### src/rtl/control_sequencer.sv
// rtl/control_sequencer.sv - hardwired Moore control unit for the Mini-SRC datapath
//
// Steps through fetch (T0-T2) and execute (T3-T7) for the instruction held in IR.
// Every datapath control strobe is decoded combinationally from the state register and IR.
//
// Ports:
//   Clock, Clear          rising-edge clock, asynchronous active-high reset
//   IR[31:0]              opcode IR[31:27]; register fields are decoded by the datapath
//   CON_FF                branch condition, qualifies PCin in the last branch step
//   Stop                  level request to halt once the current instruction completes
//   PCin..Yin             register load enables
//   PCout..Cout           bus drivers
//   Gra..BAout            register-file select and control
//   Read, Write, IncPC, CON_In   memory control, PC increment, CON_FF load
//   OP[4:0]               ALU operation code
//   Run                   1 while sequencing fetch/execute states
module control_sequencer #(
  parameter logic [4:0] OPC_ADD  = 5'b00011,
  parameter logic [4:0] OPC_HALT = 5'b11011
) (
  input  logic        Clock,
  input  logic        Clear,
  input  logic [31:0] IR,
  input  logic        CON_FF,
  input  logic        Stop,
  output logic        PCin, IRin, HIin, LOin, ZHighin, ZLowin, MARin, MDRin, OutPort, Yin,
  output logic        PCout, HIout, LOout, ZHighout, ZLowout, InPort, MDRout, Cout,
  output logic        Gra, Grb, Grc, Rin, Rout, BAout,
  output logic        Read, Write, IncPC, CON_In,
  output logic [4:0]  OP,
  output logic        Run
);

  typedef enum logic [3:0] {
    RST, T0, T1, T2, T3, T4, T5, T6, T7, HALT
  } state_t;

  state_t     state_q, state_d;
  state_t     last_state;
  logic [4:0] opc;

  assign opc = IR[31:27];

  always_ff @(posedge Clock or posedge Clear) begin
    if (Clear) state_q <= RST;
    else       state_q <= state_d;
  end

  // Final execute step of the current instruction.
  always_comb begin
    last_state = T3;
    case (opc) inside
      5'b00000, 5'b00010:          last_state = T7;  // ld, st
      [5'b00001:5'b01110]:         last_state = T5;  // ldi, ALU R-type, immediates
      5'b01111, 5'b10000, 5'b10011: last_state = T6; // mul, div, br
      5'b10001, 5'b10010:          last_state = T4;  // neg, not
      default:                     last_state = T3;
    endcase
  end

  always_comb begin
    state_d = state_q;
    case (state_q)
      RST:  state_d = T0;
      T0:   state_d = T1;
      T1:   state_d = T2;
      T2:   state_d = T3;
      HALT: state_d = HALT;
      default: begin
        if (state_q == T3 && opc == OPC_HALT) state_d = HALT;
        else if (state_q == last_state)       state_d = Stop ? HALT : T0;
        else begin
          case (state_q)
            T3:      state_d = T4;
            T4:      state_d = T5;
            T5:      state_d = T6;
            T6:      state_d = T7;
            default: state_d = T0;
          endcase
        end
      end
    endcase
  end

  always_comb begin
    {PCin, IRin, HIin, LOin, ZHighin, ZLowin, MARin, MDRin, OutPort, Yin} = '0;
    {PCout, HIout, LOout, ZHighout, ZLowout, InPort, MDRout, Cout}        = '0;
    {Gra, Grb, Grc, Rin, Rout, BAout}                                     = '0;
    {Read, Write, IncPC, CON_In}                                          = '0;
    OP  = 5'b00000;
    Run = (state_q != RST) && (state_q != HALT);
    case (state_q)
      T0: begin PCout = 1'b1; MARin = 1'b1; Read = 1'b1; MDRin = 1'b1; end
      T1: IncPC = 1'b1;
      T2: begin MDRout = 1'b1; IRin = 1'b1; end
      T3: begin
        case (opc) inside
          [5'b00011:5'b01011], [5'b01100:5'b01110]: begin Grb = 1'b1; Rout = 1'b1; Yin = 1'b1; end
          5'b01111, 5'b10000: begin Gra = 1'b1; Rout = 1'b1; Yin = 1'b1; end
          5'b10001, 5'b10010: begin Grb = 1'b1; Rout = 1'b1; ZLowin = 1'b1; OP = opc; end
          5'b00000, 5'b00001, 5'b00010: begin Grb = 1'b1; BAout = 1'b1; Yin = 1'b1; end
          5'b10011: begin Gra = 1'b1; Rout = 1'b1; CON_In = 1'b1; end
          5'b10100: begin Gra = 1'b1; Rout = 1'b1; PCin = 1'b1; end
          5'b10110: begin InPort = 1'b1; Gra = 1'b1; Rin = 1'b1; end
          5'b10111: begin Gra = 1'b1; Rout = 1'b1; OutPort = 1'b1; end
          5'b11000: begin Gra = 1'b1; HIout = 1'b1; Rin = 1'b1; end
          5'b11001: begin Gra = 1'b1; LOout = 1'b1; Rin = 1'b1; end
          default: ;
        endcase
      end
      T4: begin
        case (opc) inside
          [5'b00011:5'b01011]: begin Grc = 1'b1; Rout = 1'b1; ZLowin = 1'b1; OP = opc; end
          5'b01111, 5'b10000: begin Grb = 1'b1; Rout = 1'b1; ZHighin = 1'b1; ZLowin = 1'b1; OP = opc; end
          5'b10001, 5'b10010: begin ZLowout = 1'b1; Gra = 1'b1; Rin = 1'b1; end
          // Immediate forms reuse the matching register ALU code: addi->add, andi->and, ori->or.
          5'b01100: begin Cout = 1'b1; ZLowin = 1'b1; OP = OPC_ADD;  end
          5'b01101: begin Cout = 1'b1; ZLowin = 1'b1; OP = 5'b00101; end
          5'b01110: begin Cout = 1'b1; ZLowin = 1'b1; OP = 5'b00110; end
          5'b00000, 5'b00001, 5'b00010: begin Cout = 1'b1; ZLowin = 1'b1; OP = OPC_ADD; end
          5'b10011: begin PCout = 1'b1; Yin = 1'b1; end
          default: ;
        endcase
      end
      T5: begin
        case (opc) inside
          [5'b00001:5'b01110]: begin
            if (opc == 5'b00010) begin ZLowout = 1'b1; MARin = 1'b1; end
            else begin ZLowout = 1'b1; Gra = 1'b1; Rin = 1'b1; end
          end
          5'b00000: begin ZLowout = 1'b1; MARin = 1'b1; end
          5'b01111, 5'b10000: begin ZLowout = 1'b1; LOin = 1'b1; end
          5'b10011: begin Cout = 1'b1; ZLowin = 1'b1; OP = OPC_ADD; end
          default: ;
        endcase
      end
      T6: begin
        case (opc)
          5'b01111, 5'b10000: begin ZHighout = 1'b1; HIin = 1'b1; end
          5'b00000: begin Read = 1'b1; MDRin = 1'b1; end
          5'b00010: begin Gra = 1'b1; Rout = 1'b1; MDRin = 1'b1; end
          5'b10011: begin ZLowout = 1'b1; PCin = CON_FF; end
          default: ;
        endcase
      end
      T7: begin
        case (opc)
          5'b00000: begin MDRout = 1'b1; Gra = 1'b1; Rin = 1'b1; end
          5'b00010: Write = 1'b1;
          default: ;
        endcase
      end
      default: ;
    endcase
  end

endmodule

### config.mk
export PLATFORM = asap7
export DESIGN_NAME = control_sequencer
export DESIGN_NICKNAME = d
export VERILOG_FILES = /design/src/rtl/control_sequencer.sv
export SDC_FILE = /design/constraint.sdc
export NUM_CORES = 1
export LEC_CHECK = 0
export ABC_AREA = 0
export CORE_UTILIZATION = 46
export CORNER = TC
export DETAILED_ROUTE_END_ITERATION = 10
export DONT_BUFFER_PORTS = 1
export GPL_TIMING_DRIVEN = 0
export HOLD_SLACK_MARGIN = 8.0
export PLACE_DENSITY_LB_ADDON = 0.3
export SYNTH_ARGS = -nofsm -noshare
export SYNTH_HDL_FRONTEND = slang
export SYNTH_SLANG_ARGS = --single-unit
### constraint.sdc
# times in ps, capacitances in fF
create_clock -name Clock -period 222 [get_ports Clock]
set_clock_uncertainty 15 [all_clocks]
set_input_delay 22.2 -clock Clock [delete_from_list [all_inputs] [get_ports Clock]]
set_output_delay 22.2 -clock Clock [all_outputs]
set_load 2 [all_outputs]
## Word-level counts from Yosys, hierarchy flattened

Cells that the tools add are included.

| cells by class | value |
|---|---|
| add/subtract/negate cells | 0 |
| $mul | 0 |
| div/mod/pow operators | 0 |
| $lt $le $gt $ge | 5 |
| equal/unequal tests | 27 |
| shift operators | 0 |
| multiplexer cells | 164 |
| bitwise operators | 0 |
| reduce and logical (&&, ||, !) cells | 14 |

Operators by type and width:

| cell | number |
|---|---|
| two-way mux 1 bit | 127 |
| equality test 5 bit (second input constant) | 10 |
| two-way mux 5 bit | 5 |
| equality test 5 x 4 -> 1 bit (second input constant) | 4 |
| case mux 4 bit (5 select lines) | 1 |
| case mux 1 bit (2 select lines) | 9 |
| equality test 4 x 3 -> 1 bit (second input constant) | 4 |
| two-way mux 4 bit | 4 |
| case mux 4 bit (4 select lines) | 1 |
| case mux 5 bit (3 select lines) | 1 |
| two-way mux 2 bit | 7 |
| two-way mux 3 bit | 4 |
| less-or-equal comparator 5 x 4 -> 1 bit (second input constant) | 2 |
| case mux 1 bit (3 select lines) | 3 |
| equality test 4 x 2 -> 1 bit (second input constant) | 2 |
| equality test 4 bit (second input constant) | 2 |
| OR reduction 2 bit | 4 |
| OR reduction 3 bit | 2 |
| equality test 5 x 1 -> 1 bit (second input constant) | 1 |
| equality test 5 x 2 -> 1 bit (second input constant) | 1 |
| greater-or-equal comparator 5 x 1 -> 1 bit (second input constant) | 1 |
| greater-or-equal comparator 5 x 2 -> 1 bit (second input constant) | 1 |
| greater-or-equal comparator 5 x 4 -> 1 bit (second input constant) | 1 |
| logical AND 1 bit | 5 |
| other kinds (8) | 8 |

| storage, ports and cells | value |
|---|---|
| register bits | 4 |
| latch bits | 0 |
| bits in writable memories | 0 |
| ROM bits | 0 |
| input port bits | 36 |
| output and inout bits | 34 |
| word-level logic and storage cells | 211 |
| memories kept | 0 |

## Longest topological paths before layout

Gate-level depths: netlist of the first run.

| depth | value |
|---|---|
| word-level depth | 12 |
| depth in mapped cells | 7 |
| depth with buffers taken out | 6 |

## Worst setup path before layout of the first run

OpenSTA, ideal clock, no wires.

| path | value |
|---|---|
| path type | in2out |
| start | input IR[31] |
| end | output Rout |
| data arrival time | 218.8 ps |
| required time | 184.8 ps |
| slack | -34.0 ps |
| stages | 7 |
| path buffers | 1 |
| path through | BUFx3 INVx2 AND3x1 AO21x1 AO21x1 AO32x1 OR4x1 |

| between the ends | value |
|---|---|
| cells in the longest elaborated chain, start to end | 10 |
| elaborated cells on any way between the ends | 33 |
| classes of those cells | 4 x order compare; 10 x eq/ne; 12 x mux; 7 x reduce/logical |

RTL lines:

| what | line | RTL |
|---|---|---|
| start: declaration | 23 | `input logic [31:0] IR,` |
| equality test 5 bit (no source line) | -- |  |
| two-way mux 1 bit (8 in a row) | 97 | `case (opc) inside` |
| case mux 1 bit (3 select lines) * | 92 | `case (state_q)` |
| end: declaration | 28 | `output logic Gra, Grb, Grc, Rin, Rout, BAout,` |

Every way passes the cells marked *; elsewhere a longest branch is shown, timed or not.

## Worst setup path after layout of the first run

| path | value |
|---|---|
| start | register state_q[1] |
| end | output Rin |

| between the ends | value |
|---|---|
| cells in the longest elaborated chain, start to end | 2 |
| elaborated cells on any way between the ends | 5 |
| classes of those cells | 4 x eq/ne; 1 x mux |

RTL lines:

| what | line | RTL |
|---|---|---|
| start: declaration | 38 | `state_t state_q, state_d;` |
| start signal: assignment | 46 | `else state_q <= state_d;` |
| equality test 4 bit or equality test 4 x 3 -> 1 bit (tied branches) | 92 |  |
| case mux 1 bit (4 select lines) * | 92 |  |
| end: declaration | 28 |  |

Marks and branches as above.

==> impl_metrics.prom, run 1 <==
# TYPE chip_impl_metric gauge
chip_impl_metric{name="post_route_minimum_period",unit="ps"} 301
chip_impl_info{name="crit_family",value="simple AND/OR/NAND/NOR gates"} 1
chip_impl_metric{name="area_delta_synth_final",unit="%"} 49.2
chip_impl_metric{name="worst_skew_pair.late_latency",unit="ps"} 35
chip_impl_info{name="synth_area_leaders",value="AND2x2_ASAP7_75t_R 11%, DFFASRHQNx1_ASAP7_75t_R 10%, AND3x1_ASAP7_75t_R 9.3%, AO21x1_ASAP7_75t_R 8.1%, OA21x2_ASAP7_75t_R 6.8%"} 1
chip_impl_metric{name="drc",unit=""} 0
chip_impl_metric{name="clkPwrFrac",unit=""} 0.053
chip_impl_metric{name="globalRouteOverflowTotal",unit=""} 0
chip_impl_metric{name="synth.distinct_cells",unit=""} 31
chip_impl_metric{name="rows",unit=""} 20
chip_impl_metric{name="dp_hpwl",unit="µm"} 309
chip_impl_info{name="clock_tree_from_tritoncts",value="done"} 1
chip_impl_metric{name="tritoncts_num_sinks",unit=""} 4
chip_impl_info{name="setup.worst_path.start_class",value="register"} 1
chip_impl_metric{name="cell_internal_pwr",unit="µW"} 243
chip_impl_info{name="layout_top_registers",value="state_q x4"} 1
chip_impl_info{name="status",value="complete, but fails checks"} 1
chip_impl_metric{name="floorplan.core_area",unit="µm²"} 30.6
chip_impl_metric{name="antenna_violating_nets_post_route",unit=""} 0
chip_impl_info{name="grt_setup_unrepaired",value="true"} 1
chip_impl_metric{name="synthesized_netlist_cell_count",unit=""} 143
chip_impl_metric{name="worst_ep_required_time",unit="ps"} 185
chip_impl_metric{name="routed_wl_per_cell",unit="µm"} 2.30
chip_impl_metric{name="finalNetCount",unit=""} 216
chip_impl_metric{name="synthesized_area",unit="µm²"} 15.0
chip_impl_metric{name="critical_path_buf_inv_count",unit=""} 2
chip_impl_metric{name="power.switching_fraction",unit=""} 0.430
chip_impl_metric{name="drv.max_cap_violation_count",unit=""} 0
chip_impl_metric{name="grt_usage",unit=""} 0.0933
chip_impl_metric{name="clk_pin_slew_worst_paths",unit="ps"} 10
chip_impl_metric{name="final_max_slew_viol_count",unit=""} 0
chip_impl_metric{name="number_of_flip_flops_under_the_largest_register_name",unit=""} 4
chip_impl_metric{name="number_of_iterations_in_the_first_detailed_routing_pass",unit=""} 4
chip_impl_info{name="violated_checks",value="setup timing"} 1
chip_impl_metric{name="routed_via_count",unit=""} 1627
chip_impl_metric{name="gp_congestion",unit=""} 0.504
chip_impl_metric{name="design.die.area",unit="µm²"} 59.5
chip_impl_metric{name="p_per_area",unit="mW/mm²"} 19000
chip_impl_metric{name="preCtsSetupSlack",unit="ps"} -44.4
chip_impl_metric{name="h_tree_depth",unit=""} 1
chip_impl_metric{name="finalHoldViolations",unit=""} 0
chip_impl_metric{name="achievable-frequency",unit="MHz"} 3320
chip_impl_metric{name="routed_wirelength",unit="µm"} 502
chip_impl_info{name="synth_top_cell_by_area",value="AND2x2_ASAP7_75t_R"} 1
chip_impl_metric{name="syn_area_per_cell",unit="µm²"} 0.105
chip_impl_metric{name="n_antenna_cell",unit=""} 0
chip_impl_info{name="critPathMostFrequentCell",value="BUFx6f_ASAP7_75t_R"} 1
chip_impl_metric{name="placement.io_buffers",unit=""} 0
chip_impl_metric{name="initial_core_util",unit=""} 0.491
chip_impl_metric{name="timing.final.ws_setup",unit="ps"} -78.9
chip_impl_metric{name="cts_made_buffers",unit=""} 3
chip_impl_metric{name="tightestPinTransition",unit="ps"} 48.1
chip_impl_info{name="cts_root_buf",value="BUFx2_ASAP7_75t_R"} 1
chip_impl_metric{name="switching_power",unit="µW"} 183
chip_impl_info{name="end_kind",value="output pin"} 1
chip_impl_metric{name="total_power_of_the_final_layout",unit="µW"} 427
chip_impl_metric{name="combPwrFrac",unit=""} 0.844
chip_impl_metric{name="yosys_warnings",unit=""} 1
chip_impl_metric{name="cell_depth_of_the_worst_min_delay_path",unit=""} 4
chip_impl_metric{name="drt-vias-per-instance",unit=""} 7.46
chip_impl_metric{name="synth_top_area_frac",unit=""} 0.111
chip_impl_metric{name="worst_ep_arrival_time",unit="ps"} 264
chip_impl_metric{name="tns",unit="ps"} -2099
chip_impl_metric{name="setup-violations-final",unit=""} 38
chip_impl_info{name="cpMaxStageDelayCell",value="DFFASRHQNx1_ASAP7_75t_R"} 1
chip_impl_metric{name="ctsLongestPathBuffers",unit=""} 2
chip_impl_metric{name="drt_iter0_drc",unit=""} 22
chip_impl_metric{name="grt_pass1_wl",unit="µm"} 709
chip_impl_metric{name="synth-seq-area-share",unit=""} 0.101
chip_impl_metric{name="die_width",unit="µm"} 7.72
chip_impl_metric{name="synth-seq-cells",unit=""} 4
chip_impl_metric{name="share_seq_of_total_power",unit=""} 0.103
chip_impl_metric{name="fillerInstances",unit=""} 141
chip_impl_metric{name="reg2regPathDepth",unit=""} 8
chip_impl_metric{name="boundaryPins",unit=""} 70
chip_impl_metric{name="grt_pass1_vias",unit=""} 1409
chip_impl_metric{name="peak_ir_drop_on_the_vdd_network",unit="V"} 0.0139
chip_impl_metric{name="critical_path_max_stage_delay",unit="ps"} 66
chip_impl_metric{name="final_layout_size_suffix_gt1_frac",unit=""} 0.618
chip_impl_metric{name="design_area",unit="µm²"} 22.4
chip_impl_metric{name="maximum_number_of_pins_on_one_net_before_global_route_repair",unit=""} 11
chip_impl_metric{name="path_depth",unit=""} 5
chip_impl_metric{name="critical_path.max_fanout",unit=""} 7
chip_impl_info{name="hold_path.class",value="in -> reg"} 1
chip_impl_info{name="type_of_the_worst_setup_path",value="reg -> out"} 1
chip_impl_metric{name="dieHeight",unit="µm"} 7.72
chip_impl_info{name="top_register_by_number_of_flip_flops",value="state_q"} 1
chip_impl_metric{name="final_cycle_utilization_of_the_critical_path",unit=""} 1.36
chip_impl_metric{name="timing.max_slew.rel_slack",unit=""} 0.850
chip_impl_info{name="critical_path.cell_chain",value="BUFx6f, AND4x2, BUFx6f, AND3x4, OR5x1"} 1
chip_impl_metric{name="placed_cell_area",unit="µm²"} 16.9
chip_impl_metric{name="p_leak",unit="nW"} 24.6
==> tightest hold or removal path, delay by kind of cell <==
family | cells | cell delay (ps)
AND/OR/NAND/NOR | 2 | 37
buffers and inverters | 2 | 23
==> cell type report <==
cell class                 instances  area [µm²]  share of cell area
multi-input combinational        114        13.6               0.605
tap                               40        1.17              0.0520
timing repair buffer              29        3.31               0.148
buffer                            12        1.88              0.0839
sequential                         4        1.52              0.0676
clock buffer                       3       0.219             0.00975
tie                                4       0.175             0.00780
inverter                          12       0.598              0.0267
==> cells in the mapped netlist (all sizes together) <==
cell and instances:
AND2 20, AND3 16, AO21 14, BUF 12
INV 12, OA21 10, NOR2 8, AND4 6
AO32 5, OR2 5, AND5 4, DFFASRHQN 4
AO221 3, NAND2 3, OAI21 3, OR3 3
NOR3 2, OA211 2, OR4 2, OR5 2
XNOR2 2, XOR2 2, AOI21 1, AOI22 1
TIEHI 1
==> what timing repair did <==
| action | in CTS | in global routing |
|---|---|---|
| cloned | 0 | 0 |
| setup endpoints to repair | 37 | 38 |
| setup buffers | 21 | 4 |
| endpoints found under the hold margin | 5 | 0 |
| hold buffers | 5 | 0 |
| resized for setup | 25 | 23 |
| pin swaps | 19 | 9 |
==> routing by layer <==
layer | wire, µm | vias to the layer above | GRT usage
M7 | 0 | - | 0
M3 | 254 | 129 | 0.194
M1 | - | 583 | -
M6 | 0 | 0 | 0
M2 | 166 | 894 | 0.212
M5 | 22 | 0 | 0.0258
M4 | 59 | 21 | 0.0203
==> power groups by stage <==
stage | Combinational (mW) | Sequential, mW | Clock, mW
CTS | 0.324 | 0.0437 | 0.0217
finish | 0.360 | 0.0441 | 0.0225
detailed placement | 0.238 | 0.0431 | 0
global route | 0.370 | 0.0446 | 0.0231
floorplan | 0.218 | 0.0419 | 0
global placement | 0.236 | 0.0426 | 0
==> worst paths after layout <==
check,from,endpoint,slack [ps]
worst min register to register,state_q[2],state_q[0],87
worst max register to register,state_q[3],state_q[3],-42
max in group asynchronous,Clear,state_q[0],151
worst min-delay path,Stop,state_q[3],20
min in group asynchronous,Clear,state_q[3],24
worst max-delay path,state_q[1],Rin,-79
==> logic make-up (layout without fill, tap and decap cells) <==
family                 count (synthesis)  count (layout)  share of synthesized area
other                                  1               4                    0.00291
AO/OA/AOI/OAI                         39              39                      0.274
AND/OR/NAND/NOR                       71              71                      0.446
XOR/XNOR                               4               4                     0.0427
flip-flops                             4               4                      0.101
buffers and inverters                 24              56                      0.133
==> placed cells by master, fill, tap and decap left out, drive strengths merged <==
cell / n
AND2: 20
AND4: 6
OR4: 2
AND5: 4
TIEHI: 4
NAND2: 3
NOR2: 8
DFFASRHQN: 4
AO32: 5
AND3: 16
AO221: 3
INV: 12
OA21: 10
AO21: 14
AOI22: 1
NOR3: 2
XNOR2: 2
XOR2: 2
OR3: 3
OR2: 5
AOI21: 1
OA211: 2
OR5: 2
OAI21: 3
BUF: 44
==> per-stage QoR <==
step,instances,hold slack (ps),util
finish,218,20.2,0.732
global route,218,22.7,0.732
CTS,215,21.7,0.683
detailed placement,186,-3.09,0.550
global placement,186,-4.49,0.550
floorplan,146,-5.35,-
Note: power is estimated with default switching activity, not from simulation.
==> inputs of run 2 (changes only) <==
- SETUP_SLACK_MARGIN: default -> 10.0
==> impl_metrics.prom, run 2 (same netlist as run 1, synthesis figures left out) <==
# TYPE chip_impl_metric gauge
chip_impl_metric{name="timing.final.ws_setup",unit="ps"} -74.8
chip_impl_info{name="layout_top_registers",value="state_q x4"} 1
chip_impl_metric{name="tightestPinTransition",unit="ps"} 48.7
chip_impl_metric{name="gp_congestion",unit=""} 0.492
chip_impl_metric{name="h_tree_depth",unit=""} 1
chip_impl_metric{name="drt_iter0_drc",unit=""} 80
chip_impl_metric{name="maximum_number_of_pins_on_one_net_before_global_route_repair",unit=""} 11
chip_impl_info{name="regToRegStartpoint",value="state_q[0]"} 1
chip_impl_metric{name="boundaryPins",unit=""} 70
chip_impl_metric{name="cts_made_buffers",unit=""} 3
chip_impl_info{name="layout_commonest_cell",value="AND2x2_ASAP7_75t_R"} 1
chip_impl_metric{name="n_antenna_cell",unit=""} 0
chip_impl_info{name="end_kind",value="output pin"} 1
chip_impl_metric{name="switching_power",unit="µW"} 177
chip_impl_metric{name="ctsLongestPathBuffers",unit=""} 2
chip_impl_info{name="type_of_the_worst_setup_path",value="reg -> out"} 1
chip_impl_metric{name="placement.io_buffers",unit=""} 0
chip_impl_metric{name="peak_ir_drop_on_the_vdd_network",unit="V"} 0.0124
chip_impl_metric{name="globalRouteOverflowTotal",unit=""} 0
chip_impl_metric{name="final_layout_size_suffix_gt1_frac",unit=""} 0.595
chip_impl_info{name="crit_start",value="state_q[0]"} 1
chip_impl_metric{name="routed_via_count",unit=""} 1590
chip_impl_metric{name="clkPwrFrac",unit=""} 0.055
chip_impl_metric{name="number_of_flip_flops_under_the_largest_register_name",unit=""} 4
chip_impl_metric{name="achievable-frequency",unit="MHz"} 3370
chip_impl_metric{name="timing.max_slew.rel_slack",unit=""} 0.848
chip_impl_metric{name="combPwrFrac",unit=""} 0.840
chip_impl_info{name="hold_path.class",value="in -> reg"} 1
chip_impl_metric{name="initial_core_util",unit=""} 0.491
chip_impl_metric{name="drc",unit=""} 0
chip_impl_metric{name="finalNonFillerCells",unit=""} 213
chip_impl_metric{name="finalHoldViolations",unit=""} 0
chip_impl_info{name="hold_path_startpoint",value="Stop"} 1
chip_impl_info{name="status",value="complete, but fails checks"} 1
chip_impl_metric{name="worst_skew_pair.late_latency",unit="ps"} 35
chip_impl_info{name="cts_root_buf",value="BUFx2_ASAP7_75t_R"} 1
chip_impl_metric{name="p_leak",unit="nW"} 22.9
chip_impl_metric{name="share_seq_of_total_power",unit=""} 0.105
chip_impl_metric{name="grt_usage",unit=""} 0.0867
chip_impl_metric{name="routed_wl_per_cell",unit="µm"} 2.14
chip_impl_metric{name="routed_wirelength",unit="µm"} 456
chip_impl_metric{name="finalNetCount",unit=""} 211
chip_impl_metric{name="dieHeight",unit="µm"} 7.72
chip_impl_info{name="clock_tree_from_tritoncts",value="done"} 1
chip_impl_metric{name="grt_pass1_wl",unit="µm"} 680
chip_impl_metric{name="critical_path.max_fanout",unit=""} 5
chip_impl_metric{name="post_route_minimum_period",unit="ps"} 297
chip_impl_metric{name="placed_cells_incl_taps",unit=""} 186
chip_impl_metric{name="antenna_violating_nets_post_route",unit=""} 0
chip_impl_metric{name="slack_of_the_worst_reg_to_reg_path",unit="ps"} -42
chip_impl_info{name="most-common-layout-cells",value="16 x AND2x2_ASAP7_75t_R, 13 x AO21x1_ASAP7_75t_R, 12 x BUFx3_ASAP7_75t_R, 11 x BUFx6f_ASAP7_75t_R, 10 x OA21x2_ASAP7_75t_R"} 1
chip_impl_metric{name="rows",unit=""} 20
chip_impl_metric{name="cell_internal_pwr",unit="µW"} 238
chip_impl_metric{name="number_of_iterations_in_the_first_detailed_routing_pass",unit=""} 2
chip_impl_info{name="setup.worst_path.start_class",value="register"} 1
chip_impl_metric{name="worst_ep_required_time",unit="ps"} 185
chip_impl_metric{name="clk_pin_slew_worst_paths",unit="ps"} 11
chip_impl_metric{name="drt-vias-per-instance",unit=""} 7.46
chip_impl_metric{name="final_cycle_utilization_of_the_critical_path",unit=""} 1.34
chip_impl_metric{name="power.switching_fraction",unit=""} 0.426
chip_impl_metric{name="worst_ep_arrival_time",unit="ps"} 260
chip_impl_metric{name="design.die.area",unit="µm²"} 59.5
chip_impl_metric{name="worst_hold_slack",unit="ps"} 17.3
chip_impl_metric{name="setup-violations-final",unit=""} 38
chip_impl_metric{name="fillerInstances",unit=""} 139
chip_impl_metric{name="grt_pass1_vias",unit=""} 1399
chip_impl_metric{name="area_delta_synth_final",unit="%"} 43.3
chip_impl_metric{name="floorplan.core_area",unit="µm²"} 30.6
chip_impl_metric{name="dp_hpwl",unit="µm"} 309
chip_impl_metric{name="drv.max_cap_violation_count",unit=""} 0
chip_impl_info{name="grt_setup_unrepaired",value="true"} 1
chip_impl_metric{name="p_per_area",unit="mW/mm²"} 19300
chip_impl_info{name="top_register_by_number_of_flip_flops",value="state_q"} 1
chip_impl_metric{name="die_width",unit="µm"} 7.72
chip_impl_metric{name="final_max_slew_viol_count",unit=""} 0
chip_impl_info{name="violated_checks",value="setup timing"} 1
chip_impl_metric{name="tritoncts_num_sinks",unit=""} 4
==> run 2: power by group through the flow <==
stage / Clock [mW] / Sequential (mW) / Combinational, mW
floorplan: 0 / 0.0419 / 0.218
global placement: 0 / 0.0426 / 0.236
detailed placement: 0 / 0.0425 / 0.238
CTS: 0.0220 / 0.0430 / 0.299
global route: 0.0234 / 0.0443 / 0.360
finish: 0.0228 / 0.0437 / 0.349
==> run 2: worst paths after layout <==
| check | endpoint | depth (start not counted) |
|---|---|---|
| min in group asynchronous | state_q[3] | 5 |
| min | state_q[3] | 4 |
| max reg2reg | state_q[3] | 7 |
| max | Rin | 4 |
| min reg2reg | state_q[0] | 3 |
| max in group asynchronous | state_q[1] | 5 |
==> run 2: worst max-delay path, stage by stage, from the launching register on <==
cell	delay (ps)
DFFASRHQNx1_ASAP7_75t_R	72
BUFx10_ASAP7_75t_R	36
AND3x2_ASAP7_75t_R	24
OA211x2_ASAP7_75t_R	39
OR5x1_ASAP7_75t_R	53
==> run 2: layer usage <==
layer | track usage | share of wire | vias to the layer above | wire length [µm]
M5 | 0.0222 | 0.037 | 0 | 17
M3 | 0.176 | 0.49 | 150 | 222
M1 | - | - | 573 | -
M2 | 0.199 | 0.32 | 847 | 145
M6 | 0 | 0 | 0 | 0
M4 | 0.0238 | 0.16 | 20 | 71
M7 | 0 | 0 | - | 0
==> run 2: cell type report <==
type | instances | area [µm²] | share of cell area
clock buffer | 3 | 0.219 | 0.0102
tie | 4 | 0.175 | 0.00812
timing repair buffer | 24 | 2.90 | 0.135
sequential | 4 | 1.52 | 0.0704
inverter | 12 | 0.598 | 0.0278
buffer | 12 | 1.88 | 0.0873
multi-input combinational | 114 | 13.1 | 0.607
tap | 40 | 1.17 | 0.0542
==> run 2: what timing repair did <==
action	in CTS	in global routing
gates resized for setup	14	25
hold endpoints to repair	5	0
setup endpoints to repair	37	38
hold buffers	5	0
setup buffers	15	4
pin swaps	13	11
==> run 2: stage by stage <==
stage	setup TNS (ps)	util	instance area (µm²)	total power, mW	setup WS [ps]
CTS	-1715	0.650	19.9	0.364	-68.5
finish	-1950	0.703	21.5	0.415	-74.8
detailed placement	-597	0.550	16.9	0.281	-41.8
global placement	-573	0.550	16.9	0.278	-40.9
floorplan	-305	-	15.7	0.260	-25.9
global route	-2124	0.703	21.5	0.427	-80.5
==> inputs of run 3 (changes only) <==
- ABC_AREA: 0 -> 1
- CORE_UTILIZATION: 46 -> 55
- clock period: 222 -> 245 ps (I/O delays scaled with it)
==> impl_metrics.prom, run 3 <==
# TYPE chip_impl_metric gauge
chip_impl_metric{name="postSynth.asyncResetShare",unit=""} 1.00
chip_impl_info{name="layout_top_registers",value="state_q x4"} 1
chip_impl_metric{name="fillerInstances",unit=""} 145
chip_impl_info{name="most-common-layout-cells",value="20 x INVx1_ASAP7_75t_R, 18 x NAND2x1_ASAP7_75t_R, 17 x BUFx6f_ASAP7_75t_R, 17 x BUFx3_ASAP7_75t_R, 15 x NOR2x1_ASAP7_75t_R"} 1
chip_impl_metric{name="n_antenna_cell",unit=""} 0
chip_impl_metric{name="cts_made_buffers",unit=""} 3
chip_impl_metric{name="number_of_flip_flops_under_the_largest_register_name",unit=""} 4
chip_impl_info{name="type_of_the_worst_setup_path",value="reg -> out"} 1
chip_impl_metric{name="peak_ir_drop_on_the_vdd_network",unit="V"} 0.0177
chip_impl_metric{name="setup-violations-final",unit=""} 35
chip_impl_info{name="ys.flop_type",value="DFFASRHQNx1_ASAP7_75t_R"} 1
chip_impl_info{name="grt_setup_unrepaired",value="true"} 1
chip_impl_metric{name="slack_of_the_worst_reg_to_reg_path",unit="ps"} -28
chip_impl_metric{name="placed_cell_area",unit="µm²"} 19.6
chip_impl_metric{name="wl_m3",unit="µm"} 251
chip_impl_info{name="netlist_top_cells_count",value="28 x INVx1_ASAP7_75t_R, 24 x NAND2x1_ASAP7_75t_R, 23 x NOR2x1_ASAP7_75t_R"} 1
chip_impl_metric{name="p_per_area",unit="mW/mm²"} 19000
chip_impl_info{name="end_kind",value="output pin"} 1
chip_impl_metric{name="grt_usage",unit=""} 0.101
chip_impl_info{name="top_register_by_number_of_flip_flops",value="state_q"} 1
chip_impl_metric{name="ctsLongestPathBuffers",unit=""} 2
chip_impl_info{name="synthMostInstantiatedCell",value="INVx1_ASAP7_75t_R"} 1
chip_impl_metric{name="m4RoutedLength",unit="µm"} 72
chip_impl_info{name="regToRegStartpoint",value="state_q[3]"} 1
chip_impl_metric{name="worst_hold_slack",unit="ps"} 8.58
chip_impl_info{name="violated_checks",value="setup timing"} 1
chip_impl_metric{name="routed_wirelength",unit="µm"} 498
chip_impl_info{name="critical_path.reg2reg.endpoint",value="state_q[1]"} 1
chip_impl_metric{name="design.die.area",unit="µm²"} 60.0
chip_impl_metric{name="preCtsSetupSlack",unit="ps"} -46.1
chip_impl_metric{name="boundaryPins",unit=""} 70
chip_impl_metric{name="synthesized_area",unit="µm²"} 18.2
chip_impl_metric{name="synth-seq-cells",unit=""} 4
chip_impl_info{name="clock_tree_from_tritoncts",value="done"} 1
chip_impl_metric{name="drt-vias-per-instance",unit=""} 6.83
chip_impl_metric{name="worst_skew_pair.late_latency",unit="ps"} 35
chip_impl_metric{name="dp_hpwl",unit="µm"} 350
chip_impl_metric{name="drt_iter0_drc",unit=""} 30
chip_impl_metric{name="p_leak",unit="nW"} 25.5
chip_impl_metric{name="tns",unit="ps"} -1270
chip_impl_metric{name="routed_wl_per_cell",unit="µm"} 1.91
chip_impl_metric{name="placed_cells_incl_taps",unit=""} 226
chip_impl_metric{name="number_of_iterations_in_the_first_detailed_routing_pass",unit=""} 3
chip_impl_info{name="hold_path.class",value="in -> async"} 1
chip_impl_metric{name="drc",unit=""} 0
chip_impl_metric{name="ff_latch_area",unit="µm²"} 1.52
chip_impl_info{name="status",value="complete, but fails checks"} 1
chip_impl_metric{name="synthesized_netlist_cell_count",unit=""} 183
chip_impl_metric{name="synth_top_area_frac",unit=""} 0.116
chip_impl_metric{name="rows",unit=""} 20
chip_impl_metric{name="synth-seq-area-share",unit=""} 0.0835
chip_impl_metric{name="worst_ep_required_time",unit="ps"} 206
chip_impl_metric{name="synth.distinct_cells",unit=""} 29
chip_impl_metric{name="post_route_minimum_period",unit="ps"} 304
chip_impl_metric{name="achievable-frequency",unit="MHz"} 3290
chip_impl_metric{name="tightestPinTransition",unit="ps"} 65.1
chip_impl_metric{name="finalHoldViolations",unit=""} 0
chip_impl_info{name="cts_root_buf",value="BUFx2_ASAP7_75t_R"} 1
chip_impl_metric{name="wl_m2",unit="µm"} 160
chip_impl_metric{name="finalNetCount",unit=""} 259
chip_impl_metric{name="yosys_warnings",unit=""} 1
chip_impl_metric{name="finalCoreUtilization",unit=""} 0.815
chip_impl_metric{name="routed_via_count",unit=""} 1782
chip_impl_metric{name="syn_area_per_cell",unit="µm²"} 0.0992
chip_impl_metric{name="drv.max_cap_violation_count",unit=""} 0
chip_impl_metric{name="gp_congestion",unit=""} 0.508
chip_impl_metric{name="maximum_number_of_pins_on_one_net_before_global_route_repair",unit=""} 10
chip_impl_metric{name="tritoncts_num_sinks",unit=""} 4
chip_impl_metric{name="antenna_violating_nets_post_route",unit=""} 0
chip_impl_metric{name="final_max_slew_viol_count",unit=""} 0
chip_impl_metric{name="grt_pass1_wl",unit="µm"} 781
chip_impl_metric{name="grt_pass1_vias",unit=""} 1664
chip_impl_info{name="setup.worst_path.start_class",value="register"} 1
chip_impl_metric{name="timing.final.ws_setup",unit="ps"} -59.1
chip_impl_metric{name="dieHeight",unit="µm"} 7.74
chip_impl_metric{name="area_delta_synth_final",unit="%"} 37.4
chip_impl_metric{name="globalRouteOverflowTotal",unit=""} 0
chip_impl_metric{name="die_width",unit="µm"} 7.74
chip_impl_metric{name="design_area",unit="µm²"} 24.9
chip_impl_metric{name="reg2regPathDepth",unit=""} 9
chip_impl_metric{name="finalNonFillerCells",unit=""} 261
chip_impl_info{name="synth_top_cell_by_area",value="NAND2x1_ASAP7_75t_R"} 1
chip_impl_metric{name="total_power_of_the_final_layout",unit="µW"} 473
chip_impl_metric{name="h_tree_depth",unit=""} 1
chip_impl_info{name="synth_area_leaders",value="NAND2x1_ASAP7_75t_R 12%, NOR2x1_ASAP7_75t_R 11%, AOI21x1_ASAP7_75t_R 8.4%, DFFASRHQNx1_ASAP7_75t_R 8.4%, INVx1_ASAP7_75t_R 6.7%"} 1
chip_impl_metric{name="critical_path.max_fanout",unit=""} 4
chip_impl_metric{name="clk_pin_slew_worst_paths",unit="ps"} 11
chip_impl_metric{name="floorplan.core_area",unit="µm²"} 30.6
chip_impl_metric{name="worst_ep_arrival_time",unit="ps"} 265
chip_impl_metric{name="initial_core_util",unit=""} 0.593
chip_impl_info{name="layout_commonest_cell",value="INVx1_ASAP7_75t_R"} 1
chip_impl_metric{name="timing.max_slew.rel_slack",unit=""} 0.797
chip_impl_metric{name="final_layout_size_suffix_gt1_frac",unit=""} 0.466
chip_impl_metric{name="final_cycle_utilization_of_the_critical_path",unit=""} 1.24
chip_impl_metric{name="placement.io_buffers",unit=""} 0
chip_impl_metric{name="multi_input_comb_area",unit="µm²"} 15.3
## run 3: cell type report
type                    count  share of cell area
well taps                  40              0.0468
multi-input cells         135               0.614
plain buffers               8              0.0491
flip-flops and latches      4              0.0608
inverters                  35              0.0783
clock buffers               3             0.00877
tie cells                   4             0.00701
repair buffers             32               0.135
## run 3: worst max-delay path, cell delays in order, from the launching register on
cell                     delay, ps
DFFASRHQNx1_ASAP7_75t_R         64
INVx2_ASAP7_75t_R               18
NAND2x2_ASAP7_75t_R             15
INVx3_ASAP7_75t_R               16
AND2x4_ASAP7_75t_R              25
INVx4_ASAP7_75t_R                9
AOI21x1_ASAP7_75t_R             18
AOI21x1_ASAP7_75t_R             17
BUFx6f_ASAP7_75t_R              25
OAI21x1_ASAP7_75t_R             19
## run 3: routing by layer
metal / vias up / share of wire / global-route usage
M7: - / 0 / 0
M3: 181 / 0.50 / 0.213
M5: 0 / 0.026 / 0.0172
M2: 921 / 0.32 / 0.229
M6: 0 / 0 / 0
M1: 656 / - / -
M4: 24 / 0.14 / 0.0266
## run 3: timing repair
| action | CTS | global route |
|---|---|---|
| setup endpoints to repair | 35 | 36 |
| setup buffers | 21 | 8 |
| endpoints found under the hold margin | 5 | 0 |
| pin swaps | 22 | 15 |
| resized for setup | 39 | 14 |
| hold buffers | 5 | 0 |
## run 3: worst max-delay path by stage
stage	start	endpoint	slack, ps	depth (start not counted)
global route	state_q[2]	OP[0]	-64	9
floorplan	state_q[2]	OP[3]	-25	8
finish	state_q[2]	OP[2]	-59	9
detailed placement	state_q[2]	OP[3]	-46	8
global placement	state_q[2]	OP[3]	-43	8
CTS	state_q[1]	Gra	-54	6
## run 3: cells by family (layout without fill, tap and decap cells)
| kind of cell | count (synthesis) | in the layout | share of synthesized area |
|---|---|---|---|
| AOI/OAI and AO/OA | 47 | 47 | 0.280 |
| other | 1 | 4 | 0.00241 |
| buffers and inverters | 43 | 78 | 0.147 |
| DFF | 4 | 4 | 0.0835 |
| and+or+nand+nor | 88 | 88 | 0.488 |
## run 3: report_power, final
part	switching (mW)	internal [mW]
clock	0.00885	0.0124
sequential	0.00783	0.0343
combinational	0.227	0.182
total	0.244	0.229
